**config.mk**
```make
export PLATFORM = asap7
export DESIGN_NAME = fht_but_feed
export DESIGN_NICKNAME = d
export VERILOG_FILES = /design/src/rtl/fht_but_feed.sv
export SDC_FILE = /design/constraint.sdc
export NUM_CORES = 1
export LEC_CHECK = 0
export ABC_AREA = 1
export BUFFER_PORTS_ARGS = -buffer_cell BUFx4_ASAP7_75t_R
export CAP_MARGIN = 20
export CORE_ASPECT_RATIO = 1.4
export CORE_MARGIN = 0.5
export CORE_UTILIZATION = 60
export CORNER = BC
export DETAILED_ROUTE_END_ITERATION = 16
export HOLD_SLACK_MARGIN = 15.0
export PLACE_DENSITY = 0.77
export SLEW_MARGIN = 15
export SYNTH_ARGS = -nofsm -noshare
export SYNTH_HDL_FRONTEND = slang
export SYNTH_SLANG_ARGS = --single-unit
export TNS_END_PERCENT = 5
```
**constraint.sdc**
```tcl
# times in ps, capacitances in fF
create_clock -name iCLK -period 300 [get_ports iCLK]
set_clock_uncertainty 15 [all_clocks]
set_input_delay 45 -clock iCLK [delete_from_list [all_inputs] [get_ports iCLK]]
set_output_delay 45 -clock iCLK [all_outputs]
set_load 3 [all_outputs]
```
**src/rtl/fht_but_feed.sv**
```systemverilog
// Feeder between a tuple stream and an external Hartley butterfly: 4-deep input FIFO,
// operand staging that skews x0 one cycle behind x1/x2/twiddle, and a 4-deep result FIFO.
module fht_but_feed #(
   parameter int D_BIT = 18,
   parameter int W_BIT = 16,
   parameter int A_BIT = 10
) (
   input  logic                    iCLK,
   input  logic                    iRESET,
   input  logic                    iVALID,
   output logic                    oREADY,
   input  logic signed [D_BIT-1:0] iX_0,
   input  logic signed [D_BIT-1:0] iX_1,
   input  logic signed [D_BIT-1:0] iX_2,
   input  logic signed [W_BIT-1:0] iSIN,
   input  logic signed [W_BIT-1:0] iCOS,
   input  logic        [A_BIT-1:0] iADDR_0,
   input  logic        [A_BIT-1:0] iADDR_1,
   output logic signed [D_BIT-1:0] oX_0,
   output logic signed [D_BIT-1:0] oX_1,
   output logic signed [D_BIT-1:0] oX_2,
   output logic signed [W_BIT-1:0] oSIN,
   output logic signed [W_BIT-1:0] oCOS,
   input  logic signed [D_BIT-1:0] iY_0,
   input  logic signed [D_BIT-1:0] iY_1,
   output logic                    oVALID,
   input  logic                    iREADY,
   output logic signed [D_BIT-1:0] oY_0,
   output logic signed [D_BIT-1:0] oY_1,
   output logic        [A_BIT-1:0] oADDR_0,
   output logic        [A_BIT-1:0] oADDR_1
);

   typedef struct packed {
      logic [D_BIT-1:0] x0;
      logic [D_BIT-1:0] x1;
      logic [D_BIT-1:0] x2;
      logic [W_BIT-1:0] s;
      logic [W_BIT-1:0] c;
      logic [A_BIT-1:0] a0;
      logic [A_BIT-1:0] a1;
   } tuple_t;

   typedef struct packed {
      logic [D_BIT-1:0] y0;
      logic [D_BIT-1:0] y1;
      logic [A_BIT-1:0] a0;
      logic [A_BIT-1:0] a1;
   } result_t;

   tuple_t           in_mem [4];
   tuple_t           tuple_in;
   logic [1:0]       in_wp, in_rp;
   logic [2:0]       in_cnt;

   result_t          res_mem [4];
   result_t          res_head;
   logic [1:0]       res_wp, res_rp;
   logic [2:0]       res_cnt;

   logic [2:0]       credit;
   logic             in_push, issue, res_push, res_pop, res_valid, credit_ok;

   tuple_t           sa;
   logic             va;
   logic [D_BIT-1:0] sb_x0;
   logic [A_BIT-1:0] sb_a0, sb_a1;
   logic             vb;
   logic [A_BIT-1:0] sc_a0, sc_a1;
   logic             vc;

   assign tuple_in = {iX_0, iX_1, iX_2, iSIN, iCOS, iADDR_0, iADDR_1};

   // A result leaving this edge frees its credit for a tuple issued at the same edge,
   // which is what keeps one tuple per cycle flowing with a 4-credit window.
   always_comb begin
      res_valid = (res_cnt != 3'd0);
      res_pop   = res_valid & iREADY;
      credit_ok = (credit < 3'd4) | res_pop;
      issue     = (in_cnt != 3'd0) & credit_ok;
      oREADY    = iRESET & ((in_cnt != 3'd4) | issue);
      in_push   = iVALID & oREADY;
      res_push  = vc;
   end

   always_ff @(posedge iCLK) begin
      if (in_push) in_mem[in_wp] <= tuple_in;
      if (res_push) res_mem[res_wp] <= {iY_0, iY_1, sc_a0, sc_a1};
   end

   always_ff @(posedge iCLK or negedge iRESET) begin
      if (!iRESET) begin
         in_wp   <= 2'd0;
         in_rp   <= 2'd0;
         in_cnt  <= 3'd0;
         res_wp  <= 2'd0;
         res_rp  <= 2'd0;
         res_cnt <= 3'd0;
         credit  <= 3'd0;
      end else begin
         in_wp   <= in_wp + 2'(in_push);
         in_rp   <= in_rp + 2'(issue);
         in_cnt  <= in_cnt + 3'(in_push) - 3'(issue);
         res_wp  <= res_wp + 2'(res_push);
         res_rp  <= res_rp + 2'(res_pop);
         res_cnt <= res_cnt + 3'(res_push) - 3'(res_pop);
         credit  <= credit + 3'(issue) - 3'(res_pop);
      end
   end

   // Stage A drives x1/x2/twiddle, stage B drives x0 a cycle later, stage C
   // carries the tags to the edge where the butterfly result is captured.
   always_ff @(posedge iCLK or negedge iRESET) begin
      if (!iRESET) begin
         sa    <= '0;
         va    <= 1'b0;
         sb_x0 <= '0;
         sb_a0 <= '0;
         sb_a1 <= '0;
         vb    <= 1'b0;
         sc_a0 <= '0;
         sc_a1 <= '0;
         vc    <= 1'b0;
      end else begin
         va <= issue;
         if (issue) sa <= in_mem[in_rp];
         vb    <= va;
         sb_x0 <= sa.x0;
         sb_a0 <= sa.a0;
         sb_a1 <= sa.a1;
         vc    <= vb;
         sc_a0 <= sb_a0;
         sc_a1 <= sb_a1;
      end
   end

   always_comb begin
      res_head = res_mem[res_rp];
      oX_1     = va ? sa.x1 : '0;
      oX_2     = va ? sa.x2 : '0;
      oSIN     = va ? sa.s  : '0;
      oCOS     = va ? sa.c  : '0;
      oX_0     = vb ? sb_x0 : '0;
      oVALID   = res_valid;
      oY_0     = res_valid ? res_head.y0 : '0;
      oY_1     = res_valid ? res_head.y1 : '0;
      oADDR_0  = res_valid ? res_head.a0 : '0;
      oADDR_1  = res_valid ? res_head.a1 : '0;
   end

endmodule

```
Yosys cells after proc, flatten, opt, wreduce, memory -nomap -nowiden
Memories as Yosys holds them, arrays and structs flattened. A register that Yosys moved wholly into a read port is not among the register bits.
Cells that the tools add are included.
{ "word_totals": {"n_memories": 2, "ramBits": 648, "input_bits": 146, "word_cells": 51, "regBits": 78, "out_inout_bits": 144} }
{ "classes": {"mux": 13, "bitwise_logic": 6, "n_eq_ne": 1, "reduce_logical": 3, "n_lt_le_gt_ge": 1, "addsub": 10} }
{ "mem_list": {"columns": ["memory", "depth", "word_bits", "read_ports", "rd_ports_with_merged_regs", "wr", "line", "source"], "rows": [
  ["in_mem", 4, 106, 1, 1, 1, "51", "tuple_t in_mem [4];"],
  ["res_mem", 4, 56, 1, 0, 1, "56", "result_t res_mem [4];"]
]} }
{ "ops": {"columns": ["op", "count"], "rows": [
  ["two-way mux 18 bit", 5],
  ["two-way mux 16 bit", 2],
  ["two-way mux 10 bit", 2],
  ["adder 3 x 1 -> 3 bit", 3],
  ["subtractor 3 x 1 -> 3 bit", 3],
  ["adder 2 x 1 -> 2 bit", 4],
  ["nonzero test 3 bit", 2],
  ["AND 1 bit", 4],
  ["two-way mux 1 bit", 4],
  ["less-than comparator 3 bit, second input constant", 1],
  ["inequality test 3 bit, second input constant", 1],
  ["bitwise OR 1 bit", 2],
  ["logical NOT 1 bit", 1]
]} }

Depth between registers and ports, before layout
Gate-level depths: netlist of the first run.
{ "logic_depth": {"depth_word": 9, "depth_mapped": 10, "depth_no_buf": 9} }

Least setup slack after synthesis of the first run
OpenSTA, ideal clock, no wires.
{ "synth_timing": {"kind": "register to register", "startpoint": "register res_cnt[2]", "endpoint": "register in_cnt[2]", "required_time_ps": 270.3, "setup_ps": 14.7, "stages_incl_launch_ff": 11, "path_buffers": 2, "setup_slack_ps": 9.4, "synth_period_minus_slack_ps": 290.6, "arrival_ps": 260.9, "cell_sequence": "DFFASRHQNx1 -> NAND3x1 -> AOI21x1 -> NOR2x1 -> BUFx2 -> BUFx2 -> OAI21x1 -> AO21x1 -> FAx1 -> XOR2x2 -> XOR2x2"} }
{ "synth_via": {"elab_chain_cells": 9} }
{ "synth_rtl": {"columns": ["item", "line", "source"], "rows": [
  ["start: declaration", "59", "logic [2:0] res_cnt;"],
  ["start signal: assignment", "106", "res_cnt <= res_cnt + 3'(res_push) - 3'(res_pop);"],
  ["nonzero test 3 bit *", "77", "res_valid = (res_cnt != 3'd0);"],
  ["net oVALID", "26", "output logic oVALID,"],
  ["AND 1 bit *", "78", "res_pop = res_valid & iREADY;"],
  ["bitwise OR 1 bit *", "79", "credit_ok = (credit < 3'd4) | res_pop;"],
  ["AND 1 bit *", "80", "issue = (in_cnt != 3'd0) & credit_ok;"],
  ["bitwise OR 1 bit", "81", "oREADY = iRESET & ((in_cnt != 3'd4) | issue);"],
  ["AND 1 bit", "81", null],
  ["AND 1 bit", "82", "in_push = iVALID & oREADY;"],
  ["adder 3 x 1 -> 3 bit", "103", "in_cnt <= in_cnt + 3'(in_push) - 3'(issue);"],
  ["subtractor 3 x 1 -> 3 bit *", "103", null],
  ["end signal: assignment", "103", null],
  ["end: declaration", "54", "logic [2:0] in_cnt;"]
]} }
Mark *: on every way through the listed nets, which the timed path passes. The rest lies on a longest branch.

Worst setup path in the final report of the first run
{ "layout_timing": {"startpoint": "register res_cnt[2]", "endpoint": "memory in_mem[2][33] (netlist name)"} }
{ "layout_via": {"elab_chain_cells": 9} }
{ "layout_rtl": {"columns": ["item", "line", "source"], "rows": [
  ["nonzero test 3 bit", "77", null],
  ["AND 1 bit", "78", null],
  ["bitwise OR 1 bit", "79", null],
  ["AND 1 bit", "80", null],
  ["bitwise OR 1 bit", "81", null],
  ["AND 1 bit", "81", null],
  ["AND 1 bit", "82", null],
  ["two-way mux 1 bit", "87", "if (in_push) in_mem[in_wp] <= tuple_in;"],
  ["two-way mux 1 bit (not written as such)", "87", null],
  ["end: declaration", "51", null]
]} }
Every way passes these cells.

==> results of run 1 <==
layout make-up:
type	count	area (um2)
Multi-Input combinational cell	2885	310
Tap cell	356	10.4
Timing Repair Buffer	1331	118
Clock buffer	61	15.7
Inverter	505	22.3
Tie cell	184	8.05
Fill cell	4968	304
Sequential cell	832	259
Clock inverter	15	1.21
per-stage QoR:
stage                     setup WS [ps]  util, %
after global placement             28.8     62.9
after floorplan                    9.43        -
after CTS                         -12.2     70.8
final                             -8.91     71.0
after detailed placement           24.0     62.9
after global routing              -17.5     71.0
logic make-up after synthesis:
family,count (synthesis)
AOI/OAI and AO/OA,1335
DFF,832
buffers and inverters,1004
xor gates and xnor gates,18
other,1
adders and majority gates,3
and+or+nand+nor,1529
state kept, by name, indices dropped and copies added (netlist names):
register and count:
credit 3, in_cnt 3, in_mem 424, in_rp 2, in_wp 2, res_cnt 3
res_mem 224, res_push 1, res_rp 2, res_wp 2, sa 106, sb_a0 10
sb_a1 10, sb_x0 18, sc_a0 10, sc_a1 10, va 1, vb 1
path summary, 6_finish.rpt:
kind | to | slack, ps | cells past startpoint
max | in_mem[2][33] | -9 | 9
min reg2reg | sb_x0[8] | 14 | 1
min | sb_x0[8] | 14 | 1
max in group asynchronous | in_rp[1] | 100 | 8
max reg2reg | in_mem[2][33] | -9 | 9
min in group asynchronous | sa[28] | 39 | 7
cell usage in the layout, fill, tap and decap left out, types with 3 or more instances in the layout:
cell | Yosys | final
BUFx8 | 0 | 8
BUFx16f | 0 | 38
BUFx12 | 0 | 5
INVx1 | 505 | 500
AOI21x1 | 483 | 483
XOR2x2 | 17 | 17
DFFHQNx1 | 648 | 648
NAND2x2 | 0 | 4
BUFx12f | 11 | 20
OA21x2 | 250 | 250
BUFx2 | 406 | 837
FAx1 | 3 | 3
NAND2x1 | 472 | 468
TIEHIx1 | 1 | 184
NAND3x1 | 3 | 3
OAI21x1 | 84 | 84
NOR3x1 | 425 | 425
AO21x1 | 412 | 412
INVx3 | 0 | 15
BUFx4 | 0 | 238
BUFx3 | 41 | 104
AO32x1 | 106 | 106
BUFx6f | 14 | 74
NOR2x1 | 620 | 619
BUFx4f | 24 | 66
DFFASRHQNx1 | 184 | 184
per-layer routing:
layer / vias up / part of all wire, %
M7: - / 0
M6: 0 / 0
M2: 23900 / 35
M4: 209 / 8.9
M3: 2189 / 54
M5: 0 / 1.8
M1: 17100 / -
power by group:
part | total [W] | switching (W) | internal [W]
combinational | 0.0150 | 0.00826 | 0.00678
clock | 0.00296 | 0.00148 | 0.00148
sequential | 0.00959 | 0.00149 | 0.00811
what timing repair did:
item | 4_1_cts | 5_1_grt
setup buffers | 8 | 2
endpoints found under the setup margin | 57 | 96
hold buffers | 829 | 3
gates cloned | 15 | 6
pin swaps | 31 | 9
gates resized for setup | 121 | 26
hold endpoints to repair | 660 | 3
==> impl_metrics.yaml, run 1 <==
routing:
  wl_m3_mm: 7.13
  routed-wl-m4_mm: 1.16
  drt_first_iter_violations: 674
  route.detailed.drc: 0
  wl_mm: 13.1
  wl_per_cell_um: 2.12
  num_vias: 43400
  postRouteAntennaNets: 0
  routedLengthm2_mm: 4.55
  dr.pass1.iters: 4
  routed_via_density: 7.04
sta:
  final-hold-violation-count: 0
  finalSetupTns_ps: -227
  relSlewSlack_pct: 32.7
  whs_ps: 14.0
  grt_setup_unrepaired: "yes"
  fin_ws_ps: -8.91
  final-max-slew-violation-count: 0
  finalCritPeriodShare_pct: 103
  setup_viol: 58
  fin_crit_ps: 309
  fmax_mhz: 3240
  worstMarginPinSlew_ps: 215
critical_path:
  path_max_fanout: 36
  r2r_start: "res_cnt[2]"
  worst_setup_path_startpoint: "res_cnt[2]"
  path_delay_family: "simple AND/OR/NAND/NOR gates"
  crit_arrival_ps: 359
  startpoint_type: "flip-flop"
  critPathRequiredTime_ps: 350
  worst-path-buf-inv: 3
  slowest_delay_ps: 47
  end_kind: "flip-flop"
  crit_type: "flip-flop to flip-flop"
  crit_chain: "NAND3x1 > AOI21x1 > AOI21x1 > NAND3x2 > BUFx6f > NOR3x1 > BUFx2 > NOR2x1 > BUFx2"
  critical-path-slowest-cell: "DFFASRHQNx1"
power:
  p_per_area_mw_per_mm2: 37100
  power_w: 0.0276
  power.leakage_nw: 384
  ir_worst_vdd_uv: 20900
synth:
  yosys.area_share.simple_pct: 26.3
  synthFlopType: "DFFHQNx1"
  ys_top_cells_by_area: "DFFHQNx1, DFFASRHQNx1, NOR3x1"
  yosysMostFrequentCell: "DFFHQNx1"
  synth_commonest_cells: "DFFHQNx1, NOR2x1, INVx1"
  synth_cells: 4722
  yosys.area.top_type: "DFFHQNx1"
  synth_xor_area_share_pct: 0.457
  yosysSeqAreaShare_pct: 41.0
  syn_area_per_cell_um2: 0.134
  async_reset_ff_share_pct: 22.1
  ys_ff_latch: 832
  yosys_warnings: 1
  yosysTopAreaCellShare_pct: 29.9
  synthesis.area_um2: 631
  synthAdderAreaFrac_pct: 0.0970
  synth_cell_types: 27
  synth-compound-area-share_pct: 22.2
  synth_comb_area_leader: "simple AND/OR/NAND/NOR gates"
cells_and_area:
  final_cells: 6169
  fin_nets: 5929
  area_growth_pct: 17.8
  drive_above_1_share_pct: 29.1
  fin_area_um2: 744
  diodes: 0
global_route:
  grt.m4_usage_pct: 2.22
  grt_pass1_wl_mm: 20.6
  grt_start_max_net_pins: 92
  grt_most_used_layer: "M3"
  grt.overflow.total: 0
  grt_pass1_vias: 41200
  m3_usage_pct: 31.8
  m2_usage_pct: 31.2
  gr-usage-all-layers_pct: 13.9
placement:
  place.gp.congestion: 0.555
  hpwl_mm: 7.90
  post_dp_cell_area_um2: 659
  io_buffers: 289
  dp_cells: 5230
hold_path:
  min_from: "sa[96]"
  hold_class: "flip-flop to flip-flop"
clocking:
  cts_tree: "done"
  cts_max_path_buffers: 3
  htree_levels: 2
  path_clk_slew_ps: 21
  clock_latency_ps: 76
  cts_buffers: 41
  cts_root_buffer: "BUFx8"
  cts_sinks: 832
outcome:
  violations: "setup timing"
  status: "finished, violations left"
floorplanning:
  die_h_um: 39.4
  start_util_pct: 60.3
  io-pin-count: 290
  die_x_um: 28.4
  die_area_mm2: 0.00112
  core_area_mm2: 0.00105
  rows: 142
run:
  cap_violations: 0
(Power assumes the default switching activity.)
==> inputs of run 2 (changes only) <==
CTS_BUF_LIST = BUFx16f_ASAP7_75t_R   (was not set)
==> impl_metrics.yaml, run 2 (synthesized netlist as in run 1, its figures left out) <==
outcome:
  status: "complete, no violations"
power:
  ir_worst_vdd_uv: 22500
  clock_power_share_pct: 10.5
  switching_share_pct: 41.0
  p_per_area_mw_per_mm2: 37200
  seqPwrFrac_pct: 35.4
  pwr-share-comb_pct: 54.0
  power.leakage_nw: 373
  power.internal_w: 0.0160
  p_sw_w: 0.0111
routing:
  dr.pass1.iters: 6
  wl_per_cell_um: 2.14
  route.detailed.drc: 0
  wl_mm: 12.8
  num_vias: 42500
  postRouteAntennaNets: 0
  drt_first_iter_violations: 698
  routed_via_density: 7.12
critical_path:
  crit_chain: "BUFx6f > BUFx12f > BUFx4f > AO21x1 > AOI21x1 > BUFx4"
  path_max_fanout: 17
  crit_arrival_ps: 237
  worst-path-buf-inv: 4
  critPathRequiredTime_ps: 240
  slowest_delay_ps: 43
  crit_type: "flip-flop to output pin"
  path_delay_family: "buffers and inverters"
  critical-path-slowest-cell: "DFFASRHQNx1"
  startpoint_type: "flip-flop"
  end_kind: "output pin"
sta:
  fin_crit_ps: 297
  relSlewSlack_pct: 31.6
  finalCritPeriodShare_pct: 99.0
  final-hold-violation-count: 0
  final-max-slew-violation-count: 0
  fmax_mhz: 3370
  grt_setup_unrepaired: "yes"
  worstMarginPinSlew_ps: 219
  setup_viol: 0
cells_and_area:
  final.fill_count: 5188
  diodes: 0
  fin_nets: 5728
  fin_util_pct: 69.4
  final_cell_mix: "DFFHQNx1, BUFx2, NOR2x1"
  regMostFlops: "in_mem"
  register_area_um2: 259
  largest_reg_flops: 424
  final_cells: 5968
  area_growth_pct: 15.2
  drive_above_1_share_pct: 26.4
  multi_input_area_um2: 310
  largestRegisters: "in_mem (424), res_mem (224), sa (106)"
  layout_commonest_cell: "DFFHQNx1"
clocking:
  cts_buffers: 41
  clock_latency_ps: 66
  htree_levels: 2
  cts_sinks: 832
  path_clk_slew_ps: 24
  cts_max_path_buffers: 3
  cts_tree: "done"
  cts_root_buffer: "BUFx16f"
placement:
  hpwl_mm: 7.90
  dp_cells: 5230
  place.gp.congestion: 0.555
  io_buffers: 289
floorplanning:
  die_area_mm2: 0.00112
  io-pin-count: 290
  core_area_mm2: 0.00105
  start_util_pct: 60.3
  die_h_um: 39.4
  die_x_um: 28.4
  rows: 142
global_route:
  grt_pass1_wl_mm: 20.0
  grt.overflow.total: 0
  grt_start_max_net_pins: 92
  gr-usage-all-layers_pct: 13.5
  grt_pass1_vias: 39900
run:
  cap_violations: 0
hold_path:
  hold_class: "flip-flop to flip-flop"
run 2: changes by cell type in the layout (fill, tap and decap cells not counted), sizes merged:
cell | previous run | this run
BUF | 1392 | 1173
INV | 520 | 538
run 2: path summary, 6_finish.rpt:
kind,from,end,slack (ps),cells after the start
min in group asynchronous,iRESET,sa[28],27,6
max in group asynchronous,iRESET,in_rp[1],90,8
min reg2reg,sb_a0[9],sc_a0[9],11,1
min,sb_a0[9],sc_a0[9],11,1
max reg2reg,res_cnt[1],in_mem[2][33],8,10
max,res_rp[0],oY_0[17],3,6
run 2: final cells by class:
cell class / count / area share, %
multi-input combinational: 2885 / 42.6
sequential: 832 / 35.6
timing repair buffer: 1130 / 14.1
inverter: 505 / 3.07
clock buffer: 43 / 1.90
tap: 356 / 1.43
tie: 184 / 1.11
clock inverter: 33 / 0.299
run 2: worst register-to-register path: cells and delay by family, from the launching register on:
family	cells	stage delay, ps
flip-flops	1	47
AO/OA/AOI/OAI	3	102
buffers and inverters	3	65
AND/OR/NAND/NOR	4	57
run 2: what timing repair did:
action                     4_1_cts  5_1_grt
hold endpoints to repair       646        0
pin swaps                        5        9
setup buffers                    5       11
hold buffers                   630        0
cloned                          10        6
resized for setup               44       65
setup endpoints to repair       57       63
run 2: per-stage QoR:
stage	power, W	worst slack, ps	area [um2]	setup TNS (ps)	hold WS [ps]
2_1_floorplan	0.0213	9.43	639	0	13.1
3_3_place_gp	0.0234	28.8	659	0	15.9
3_5_place_dp	0.0235	24.0	659	0	16.3
4_1_cts	0.0268	-3.34	724	-23.6	15.0
5_1_grt	0.0279	-4.91	727	-61.8	15.4
6_report	0.0271	2.87	727	0	11.0
run 2: metal layers:
layer | track usage (%) | routed length [um]
M7 | 0 | 0
M6 | 0 | 3
M5 | 1.90 | 239
M4 | 1.95 | 1100
M3 | 30.5 | 6920
M2 | 30.8 | 4530
run 2: power by group through the flow:
stage	Combinational [W]	Sequential [W]	Clock (W)
6_report	0.0146	0.00959	0.00285
5_1_grt	0.0152	0.00970	0.00297
4_1_cts	0.0144	0.00960	0.00287
3_5_place_dp	0.0137	0.00974	0
3_3_place_gp	0.0136	0.00973	0
2_1_floorplan	0.0118	0.00955	0
